===== config.mk =====
export PLATFORM = ihp-sg13g2
export DESIGN_NAME = shift_add_mult
export DESIGN_NICKNAME = d
export VERILOG_FILES = /design/src/rtl/mult_pkg.sv /design/src/rtl/ripple_add_n.sv /design/src/rtl/shift_add_mult.sv
export SDC_FILE = /design/constraint.sdc
export NUM_CORES = 1
export LEC_CHECK = 0
export ABC_AREA = 1
export BUFFER_PORTS_ARGS = -buffer_cell sg13g2_buf_2
export CAP_MARGIN = 15
export CORE_UTILIZATION = 45
export CTS_CLUSTER_SIZE = 5
export DETAILED_ROUTE_END_ITERATION = 6
export PLACE_DENSITY = 0.78
export RECOVER_POWER = 50
export SYNTH_ARGS = -nofsm -noshare
export SYNTH_HDL_FRONTEND = slang
export SYNTH_SLANG_ARGS = --single-unit

===== constraint.sdc =====
create_clock -name clk -period 0.9 [get_ports clk]
set_input_delay 0.045 -clock clk [delete_from_list [all_inputs] [get_ports clk]]
set_output_delay 0.045 -clock clk [all_outputs]
set_load 0.01 [all_outputs]

===== src/rtl/mult_pkg.sv =====
// Shared definitions for the shift-and-add multiplier: FSM states and default width.
// SIGNED_MULT_EN adds the SIGN state used for two's-complement results.
package mult_pkg;

  localparam int unsigned MULT_WIDTH_DEF = 4;

`ifdef SIGNED_MULT_EN
  typedef enum logic [1:0] {
    IDLE = 2'd0,
    BUSY = 2'd1,
    DONE = 2'd2,
    SIGN = 2'd3
  } mult_state_e;
`else
  typedef enum logic [1:0] {
    IDLE = 2'd0,
    BUSY = 2'd1,
    DONE = 2'd2
  } mult_state_e;
`endif

endpackage


===== src/rtl/ripple_add_n.sv =====
// N-bit ripple-carry adder with carry-out, used for the partial-product add.
module ripple_add_n
  import mult_pkg::*;
#(
  parameter int unsigned N = MULT_WIDTH_DEF
) (
  input  logic [N-1:0] x,
  input  logic [N-1:0] y,
  output logic [N-1:0] sum,
  output logic         cout
);

  logic [N:0] carry;

  assign carry[0] = 1'b0;

  for (genvar i = 0; i < N; i++) begin : g_fa
    assign sum[i]       = x[i] ^ y[i] ^ carry[i];
    assign carry[i + 1] = (x[i] & y[i]) | (carry[i] & (x[i] ^ y[i]));
  end

  assign cout = carry[N];

endmodule


===== src/rtl/shift_add_mult.sv =====
// Sequential shift-and-add multiplier with valid/ready handshakes on both sides.
// Define SIGNED_MULT_EN for two's-complement operands (adds one SIGN cycle).
module shift_add_mult
  import mult_pkg::*;
#(
  parameter int unsigned WIDTH = MULT_WIDTH_DEF
) (
  input  logic                 clk,
  input  logic                 resetn,
  input  logic                 in_valid,
  output logic                 in_ready,
  input  logic [WIDTH-1:0]     a,
  input  logic [WIDTH-1:0]     b,
  output logic                 out_valid,
  input  logic                 out_ready,
  output logic [2*WIDTH-1:0]   p
);

  localparam int unsigned CNT_W = $clog2(WIDTH + 1);
  localparam int unsigned ACC_W = 2 * WIDTH;

  mult_state_e       state_q;
  logic [CNT_W-1:0]  cnt_q;
  logic [WIDTH-1:0]  mcand_q;
  logic [WIDTH-1:0]  mplier_q;
  logic [ACC_W-1:0]  acc_q;
  logic              in_ready_q;
  logic              out_valid_q;
`ifdef SIGNED_MULT_EN
  logic              neg_q;
`endif

  logic [WIDTH-1:0]  addend_c;
  logic [WIDTH-1:0]  sum_c;
  logic              carry_c;

  // Partial product: multiplicand gated by the current multiplier LSB, added to the upper half.
  assign addend_c = mcand_q & {WIDTH{mplier_q[0]}};

  ripple_add_n #(
    .N (WIDTH)
  ) u_add (
    .x    (acc_q[ACC_W-1:WIDTH]),
    .y    (addend_c),
    .sum  (sum_c),
    .cout (carry_c)
  );

  always_ff @(posedge clk) begin
    if (!resetn) begin
      state_q     <= IDLE;
      cnt_q       <= '0;
      mcand_q     <= '0;
      mplier_q    <= '0;
      acc_q       <= '0;
      in_ready_q  <= 1'b1;
      out_valid_q <= 1'b0;
`ifdef SIGNED_MULT_EN
      neg_q       <= 1'b0;
`endif
    end else begin
      case (state_q)
        IDLE: begin
          if (in_valid) begin
`ifdef SIGNED_MULT_EN
            // Magnitudes fit WIDTH bits unsigned, including the most-negative value.
            mcand_q  <= a[WIDTH-1] ? (~a + WIDTH'(1)) : a;
            mplier_q <= b[WIDTH-1] ? (~b + WIDTH'(1)) : b;
            neg_q    <= a[WIDTH-1] ^ b[WIDTH-1];
`else
            mcand_q  <= a;
            mplier_q <= b;
`endif
            cnt_q      <= '0;
            acc_q      <= '0;
            in_ready_q <= 1'b0;
            state_q    <= BUSY;
          end
        end
        BUSY: begin
          acc_q    <= {carry_c, sum_c, acc_q[WIDTH-1:1]};
          mplier_q <= mplier_q >> 1;
          cnt_q    <= cnt_q + CNT_W'(1);
          if (cnt_q == CNT_W'(WIDTH - 1)) begin
`ifdef SIGNED_MULT_EN
            state_q     <= SIGN;
`else
            state_q     <= DONE;
            out_valid_q <= 1'b1;
`endif
          end
        end
`ifdef SIGNED_MULT_EN
        SIGN: begin
          if (neg_q) begin
            acc_q <= ~acc_q + ACC_W'(1);
          end
          state_q     <= DONE;
          out_valid_q <= 1'b1;
        end
`endif
        DONE: begin
          if (out_ready) begin
            out_valid_q <= 1'b0;
            in_ready_q  <= 1'b1;
            state_q     <= IDLE;
          end
        end
        default: begin
          state_q     <= IDLE;
          in_ready_q  <= 1'b1;
          out_valid_q <= 1'b0;
        end
      endcase
    end
  end

  assign in_ready  = in_ready_q;
  assign out_valid = out_valid_q;
  assign p         = acc_q;

endmodule


Yosys cells after proc, flatten, opt, wreduce, memory -nomap -nowiden
Cells that the tools add are included.
W data, S select, Z words.

word-level totals
  bits in latches = 0
  memories kept = 0
  bits in read-only memories = 0
  output and inout bits = 10
  RAM bits = 0
  input bits = 12
  flip-flop bits (word level) = 23
  logic and storage cells = 57

cells by class
  shift operators = 0
  $add $sub $neg = 1
  muxes and demuxes = 16
  reduce and logical (&&, ||, !) cells = 7
  magnitude comparators = 0
  $mul = 0
  bitwise logic cells = 20
  equal/unequal tests = 6
  div/mod/pow operators = 0

operators with widths
  cell                   count
  $pmux W8 S2            1
  $reduce_and A3 Y1      3
  $mux W8                1
  $pmux W4 S2            1
  $and A1 B1 Y1          7
  $xor A1 B1 Y1          7
  $mux W2                3
  $ne A2 B2 Y1 const B   3
  $pmux W1 S3            2
  $pmux W2 S3            1
  $pmux W3 S2            1
  $and A4 B4 Y4          1
  $mux W1                4
  $mux W4                1
  $reduce_and A2 Y1      2
  $add A3 B1 Y3 const B  1
  $eq A3 B2 Y1 const B   1
  $mux W3                1
  $or A1 B1 Y1           3
  $eq A2 B1 Y1 const B   1
  $eq A2 B2 Y1 const B   1
  $logic_not A2 Y1       1
  $not A1 Y1             2
  $reduce_bool A2 Y1     1

Depth between registers and ports, before layout
Gate-level depths: netlist of the first run.

  word-level depth = 9
  depth in mapped cells = 9
  gate-level depth less buffers = 8

Modules after synthesis
Synthesis of the first run repeated with hierarchy kept, for this count alone.

second synthesis, totals
  cell total of the unflattened synthesis = 149
  area, all modules = 2268.0 um^2

by module, submodules not included
  module          times used  seq. area each (um^2)  cells each  area each (um^2)
  shift_add_mult  1           1126.7                 129         2068.4
  ripple_add_n    1           0.0                    20          199.6

Worst setup path before layout of the first run
Ideal clock, no wire load.

  kind = reg-to-reg
  start point = register mplier_q[0]
  end point = register acc_q[7] (netlist: p[7])
  setup slack = -55 ps
  buffers on the path = 1
  data arrival time = 830 ps
  required time = 775 ps
  stages on the path, launching flop included = 10
  clock period less this slack = 955 ps
  setup time = 125 ps
  path through = dfrbpq_1 buf_8 nand3_1 o21ai_1 nand2_2 nand2_2 nand2_2 nand2_2 nand2_2 a21oi_2

on the way
  cells in the longest elaborated chain, start to end = 9
  elaborated cells on any way between the ends = 15
  those cells by class = mux: 1; bitwise: 14

RTL lines
  element                                         RTL line              text
  start: declaration                              shift_add_mult.sv:25  logic [WIDTH-1:0] mplier_q;
  start signal: assignment                        shift_add_mult.sv:82  mplier_q <= mplier_q >> 1;
  $and A4 B4 Y4 (*)                               shift_add_mult.sv:38  assign addend_c = mcand_q & {WIDTH{mplier_q[0]}};
  $and A1 B1 Y1 or $xor A1 B1 Y1 (tied branches)  ripple_add_n.sv:19    assign carry[i + 1] = (x[i] & y[i]) | (carry[i] & (x[i] ^ y[i]));
  $and A1 B1 Y1                                   ripple_add_n.sv:19
  $or A1 B1 Y1                                    ripple_add_n.sv:19
  $and A1 B1 Y1                                   ripple_add_n.sv:19
  $or A1 B1 Y1                                    ripple_add_n.sv:19
  $and A1 B1 Y1                                   ripple_add_n.sv:19
  $or A1 B1 Y1 (*)                                ripple_add_n.sv:19
  $pmux W8 S2 (*)                                 shift_add_mult.sv:62  case (state_q)
  end signal: assignment                          shift_add_mult.sv:81  acc_q <= {carry_c, sum_c, acc_q[WIDTH-1:1]};
  end: declaration                                shift_add_mult.sv:26  logic [ACC_W-1:0] acc_q;

Every way passes the cells marked *; elsewhere a longest branch is shown, timed or not.
A chain may end at the register's enable or synchronous reset.

Worst setup path after layout of the first run
Same ends and word-level chain as after synthesis.

==> impl_metrics.yaml, run 1 <==
final_layout:
  area_growth_pct: 27.2
  final_cell_mix: "tiehi (23), buf_1 (23), a21oi_1 (21), dfrbpq_1 (21), buf_2 (19)"
  num_antenna_cells: 0
  final_cell_count_no_fill: 194
  fill_cells: 240
  fin_nets: 207
  final_util_pct: 60.7
  drive_above_1_share_pct: 23.7
run_status:
  violations: "setup timing"
  run_status: "complete, but fails checks"
global_routing:
  globalRouteTotalUtil_pct: 5.38
  grt_max_degree: 9
  grt_pass1_wl_um: 6110
  grt_pass1_vias: 1042
  globalRouteOverflowTotal: 0
  antenna_found_initial: 0
pwr:
  p_leak_nw: 118
  p_per_area_nw_per_um2: 739
  peakVddDrop_mv: 6.49
  finalPower_w: 0.00195
floorplanning:
  initial_core_util_pct: 47.8
  core_um2: 4350
  nWellTaps: 0
  die_w_um: 103
  rows: 17
  chipHeight_um: 103
  die_area_um2: 10600
  io_pins: 22
drt:
  remaining_drc_errors: 0
  viasPerCell: 5.26
  num_vias: 1021
  wl_um: 3800
  drtIter0Drc: 82
  drtPass1Iterations: 4
  wl_per_cell_um: 19.6
  final_antenna_net_count: 0
placed_design:
  pre_cts_ws_ns: -0.0564
  dp.final_hpwl_um: 2860
  place_inst: 181
  gp_congestion: 0.471
  portBuffers: 21
sta:
  final-hold-violation-count: 0
  max_freq_ghz: 1.04
  fin_crit_ns: 0.962
  hold_slack_ns: 0.0480
  slew_viol_final: 0
  tightest_slew_ns: 0.172
  rsz0062_at_grt: "true"
  finClkSkew_ns: 0.00358
  drv_fanout: 0
  setup_viol: 4
  fin_crit_sh_pct: 107
  slew_headroom_pct: 93.1
  final.setup.worst_slack_ns: -0.0618
critical_path:
  start_kind: "flop"
  worstPathRequired_ns: 0.98
  critical_path_arrival_ns: 1.04
  crit_chain: "buf_1, a21oi_1, nor2b_2, nand2_2, nand2_2, nand2_2, nand2_2, nand2_2, a21oi_2"
  cpPeakStageDelay_ns: 0.23
  path_max_fanout: 6
  criticalPathCategory: "reg -> reg"
  critPathSlowestCell: "dfrbpq_2"
  worstSetupEndpointType: "flop"
  cpMostUsedCell: "nand2_2"
logic_synthesis:
  synth_seq_cells: 23
  yosysTopAreaCell: "dfrbpq_1"
  synth_top_cells_by_area: "dfrbpq_1 (54%), a21oi_1 (10%), o21ai_1 (6.1%)"
  syn_area_um2: 2080
  yosysTopAreaCellShare_pct: 54.2
  syn_avg_cell_area_um2: 15.9
  synth_seq_area_share_pct: 54.2
  syn_inst: 131
  post_synth_num_cell_types: 20
  yosys_warnings: 1
flow_run:
  maxCapViolCount: 0
clocking:
  clkTransAtPathRegs_ns: 0.07
  htreeDepth: 2
  hold_buffers: 0
  cts_buffer_depth: 2
  cts-root-buf: "buf_2"
  clock-sinks: 23
  cts_tree: "done"
  clock_latency_ns: 0.20
  numCtsBuffers: 5
min_path:
  hp-class: "in -> reg"
## layer usage
| layer | track usage (%) | routed length (µm) |
|---|---|---|
| Metal2 | 15.4 | 2220 |
| Metal3 | 6.75 | 1380 |
| Metal4 | 0.643 | 203 |
| Metal5 | 0 | 0 |
## sequential cells by signal, indices dropped and copies added, names as in the netlist
register / count
cnt_q: 3
in_ready: 1
mcand_q: 4
mplier_q: 4
out_valid: 1
p: 8
state_q: 2
## synth_stat cells
cell       n
inv_1     15
nor2_1     8
dfrbpq_1  23
nand2b_1   2
buf_8      2
a21oi_2    1
a22oi_1    4
a21o_1     1
nor2b_1    6
o21ai_1   14
a21oi_1   24
nand2_1    9
buf_1      4
nand3_1    7
nand2_2    5
tiehi      1
nor3_1     2
nor2_2     1
nand3b_1   1
xnor2_1    1
## final timing paths
kind / slack, ns / startpoint / depth (start not counted) / end
hold reg to reg: 0.31 / out_valid$_SDFFE_PN0P_ / 2 / out_valid$_SDFFE_PN0P_
setup / recovery: -0.06 / mplier_q[0]$_SDFFE_PN0P_ / 9 / p[7]$_SDFFE_PN0P_
hold / removal: 0.05 / b[3] / 3 / mplier_q[3]$_SDFFE_PN0P_
setup reg to reg: -0.06 / mplier_q[0]$_SDFFE_PN0P_ / 9 / p[7]$_SDFFE_PN0P_
## timing repair
action / CTS / global route
gates resized for setup: 5 / 20
setup endpoints to repair: 7 / 19
pin swaps: 1 / 4
setup buffers: 3 / 4
## logic make-up after synthesis
logic type                after synthesis  synth area share (%)
AOI/OAI and AO/OA                      44                  20.0
and+or+nand+nor                        41                  17.1
DFF                                    23                  54.2
buffers and inverters                  21                  7.60
xor gates and xnor gates                1                 0.699
other                                   1                 0.349
## critical path, delay by kind of cell, from the launching register on
| family | cells | cell delay, ns |
|---|---|---|
| AO/OA/AOI/OAI | 2 | 0.13 |
| buffers and inverters | 1 | 0.09 |
| flip-flops | 1 | 0.23 |
| AND/OR/NAND/NOR | 6 | 0.39 |
## where the power goes
| group | switching, W | internal, W |
|---|---|---|
| registers | 0.0000209 | 0.00142 |
| logic | 0.000104 | 0.0000765 |
| clock network | 0.000212 | 0.000115 |
| total | 0.000337 | 0.00161 |
## area by class of cell
| class | instances | area (µm²) | share of cell area [%] |
|---|---|---|---|
| Timing Repair Buffer | 41 | 370 | 14.0 |
| Multi-Input combinational cell | 86 | 831 | 31.5 |
| Clock buffer | 5 | 45.4 | 1.72 |
| Clock inverter | 1 | 5.44 | 0.206 |
| Tie cell | 23 | 167 | 6.32 |
| Inverter | 15 | 92.5 | 3.50 |
| Sequential cell | 23 | 1130 | 42.8 |
## per-stage QoR
step	TNS, ns	cell area (µm²)
3_5_place_dp	-0.106	2460
6_report	-0.126	2640
3_3_place_gp	0	2460
5_1_grt	-0.659	2640
2_1_floorplan	-0.0661	2240
4_1_cts	-0.0422	2550
Power figures use the tool's default switching activity.
==> run 2, diff against run 1 <==
--- a/config.mk
+++ b/config.mk
@@ -15,4 +15,5 @@
 export RECOVER_POWER = 50
 export SYNTH_ARGS = -nofsm -noshare
 export SYNTH_HDL_FRONTEND = slang
+export SYNTH_HIERARCHICAL = 1
 export SYNTH_SLANG_ARGS = --single-unit
==> run 2 against run 1 <==
The flow still finishes with violations (setup timing); power rose by 7.4%; count of clock-buffer cells in the layout is 2 higher; sequential power barely moved; register-to-register slack about the same; clock power increased by 41%; via count rose by 3.6%; area after synthesis up 9.2%; final cell count is 13% higher; die area rose by 6.0%; non-clock buffer count is 3 higher; critical path depth increased by 1; flip-flop and latch count stayed put; critical endpoint unchanged.
==> impl_metrics.yaml, run 2 <==
run_status:
  run_status: "complete, but fails checks"
  violations: "setup timing"
drt:
  wl_per_cell_um: 17.8
  viasPerCell: 4.81
  final_antenna_net_count: 0
  drtPass1Iterations: 4
  wl_metal4_um: 182
  metal3_length_um: 1480
  wl_metal2_um: 2250
  wl_um: 3920
  num_vias: 1058
  remaining_drc_errors: 0
  drtIter0Drc: 58
critical_path:
  reg2reg_slack_ns: -0.05
  worstSetupEndpointType: "flop"
  critical_path_arrival_ns: 1.02
  reg2reg_from: "mplier_q[0]$_SDFFE_PN0P_"
  criticalPathCategory: "reg -> reg"
  path_max_fanout: 5
  reg2reg_depth: 10
  rr_endpoint: "p[7]$_SDFFE_PN0P_"
  worstPathRequired_ns: 0.97
  start_kind: "flop"
final_layout:
  num_antenna_cells: 0
  drive_above_1_share_pct: 27.3
  final_util_pct: 59.7
  area_growth_pct: 26.3
  layout_commonest_cell: "buf_1"
  final_cell_mix: "buf_1 (31), tiehi (23), nand2_2 (22), nor2_1 (21), dfrbpq_1 (21)"
  largest_register_ff_count: 8
  fill_cells: 289
  fin_nets: 231
sta:
  tightest_slew_ns: 0.242
  setup_viol: 3
  hold_slack_ns: 0.0405
  rsz0062_at_grt: "true"
  max_freq_ghz: 1.05
  slew_headroom_pct: 90.3
  fin_crit_sh_pct: 105
  slew_viol_final: 0
  fin_crit_ns: 0.949
  finClkSkew_ns: 0.00444
  drv_fanout: 0
  final.setup.worst_slack_ns: -0.0491
  finalSetupTns_ns: -0.132
  final-hold-violation-count: 0
min_path:
  hold_depth: 3
  hp-class: "in -> reg"
  hold_end: "mcand_q[2]$_SDFFE_PN0P_"
  min_from: "a[2]"
floorplanning:
  nWellTaps: 0
  core_um2: 4800
  die_w_um: 106
  chipHeight_um: 106
  io_pins: 22
  die_area_um2: 11200
  rows: 18
  initial_core_util_pct: 47.2
clocking:
  clock-sinks: 23
  clock_latency_ns: 0.19
  cts_buffer_depth: 2
  htreeDepth: 2
  cts-root-buf: "buf_4"
  numCtsBuffers: 5
  hold_buffers: 0
  clkTransAtPathRegs_ns: 0.05
  cts_tree: "done"
pwr:
  internal_power_w: 0.00174
  p_clk_share_pct: 22.0
  finalPower_w: 0.00209
  p_leak_nw: 128
  p_sw_w: 0.000355
  switching_share_pct: 16.9
  p_seq_share_pct: 69.3
  peakVddDrop_mv: 10.3
  p_per_area_nw_per_um2: 731
  power_frac_comb_pct: 8.8
logic_synthesis:
  synth_xor_area_share_pct: 3.20
  yosysMostFrequentCell: "nand2_1"
  yosys_warnings: 4
  synth_comb_area_leader: "simple AND/OR/NAND/NOR gates"
  yosysTopAreaCell: "dfrbpq_1"
  synth_ff_type: "dfrbpq_1"
  ys_top_cells_by_count: "nand2_1 (26), dfrbpq_1 (23), nor2_1 (21)"
  post_synth_num_cell_types: 20
  yosysTopAreaCellShare_pct: 49.7
  synth_seq_cells: 23
  syn_inst: 149
  synth-simple-area-share_pct: 31.2
  syn_avg_cell_area_um2: 15.2
  synth_top_cells_by_area: "dfrbpq_1 (50%), nand2_1 (8.3%), nand2_2 (6.7%)"
  synth_seq_area_share_pct: 49.7
  syn_area_um2: 2270
  synth_compound_area_share_pct: 10.2
  synthMuxAreaShare_pct: 0
flow_run:
  maxCapViolCount: 0
global_routing:
  grt_pass1_wl_um: 6190
  globalRouteOverflowTotal: 0
  antenna_found_initial: 0
  grt_pass1_vias: 1060
  globalRouteTotalUtil_pct: 5.17
  grt_max_degree: 9
placed_design:
  dp.final_hpwl_um: 3090
  portBuffers: 21
  pre_cts_ws_ns: -0.0740
  gp_congestion: 0.485
-- run 2: power by group through the flow --
stage	sequential, W	combinational, W	clock, W
after floorplan	0.00147	0.000117	0
after global placement	0.00147	0.000169	0
after detailed placement	0.00147	0.000173	0
after CTS	0.00145	0.000176	0.000485
after global routing	0.00145	0.000207	0.000527
final	0.00145	0.000183	0.000460
-- run 2: timing repair --
| action | 4_1_cts | 5_1_grt |
|---|---|---|
| setup endpoints to repair | 3 | 11 |
| pin swaps | 3 | 3 |
| resized for setup | 4 | 7 |
| setup buffers | 1 | 6 |
| gates cloned | 0 | 0 |
-- run 2: worst max path at each step --
stage | startpoint | end | cells past startpoint
global route | mplier_q[0]$_SDFFE_PN0P_ | p[6]$_SDFFE_PN0P_ | 10
detailed placement | mplier_q[0]$_SDFFE_PN0P_ | p[7]$_SDFFE_PN0P_ | 10
floorplan | mplier_q[0]$_SDFFE_PN0P_ | p[7]$_SDFFE_PN0P_ | 10
global placement | mplier_q[0]$_SDFFE_PN0P_ | p[6]$_SDFFE_PN0P_ | 10
finish | mplier_q[0]$_SDFFE_PN0P_ | p[7]$_SDFFE_PN0P_ | 10
CTS | mcand_q[0]$_SDFFE_PN0P_ | p[6]$_SDFFE_PN0P_ | 10
-- run 2: cell type report --
type                    instances  area (µm²)  share of cell area (%)
multi-input cells             108        1030                    36.0
tie cells                      23         167                    5.83
inverters                      14        85.3                    2.98
flip-flops and latches         23        1130                    39.5
clock inverters                 1        5.44                   0.190
clock buffers                   7        87.1                    3.04
repair buffers                 44         357                    12.5
-- run 2: cells by family (layout without fill, tap and decap cells) --
group,after synthesis,after routing
compound gates,20,20
simple gates,83,83
buf+inv,17,66
other cells,1,23
xor+xnor,5,5
flops,23,23
-- run 2: worst max-delay path: stages, from the launching register on --
cell	delay, ns
dfrbpq_2	0.21
nand2_2	0.05
inv_2	0.04
nand2_2	0.05
o21ai_1	0.13
nand2_2	0.09
nand2_2	0.05
nand2_2	0.05
nand2_2	0.04
nand2_2	0.06
a21oi_2	0.05
-- run 2: per-layer routing --
layer   global-route usage [%]  up-vias  share of wire [%]
Metal1                       -      602                  -
Metal2                    14.1      435                 57
Metal3                    7.29       19                 38
Metal4                   0.219        2                4.6
Metal5                       0        -               0.31
-- run 2: stage by stage --
step,cells,cell area [µm²]
2_1_floorplan,171,2430
3_3_place_gp,205,2710
3_5_place_dp,205,2710
4_1_cts,214,2820
5_1_grt,220,2860
6_report,220,2860
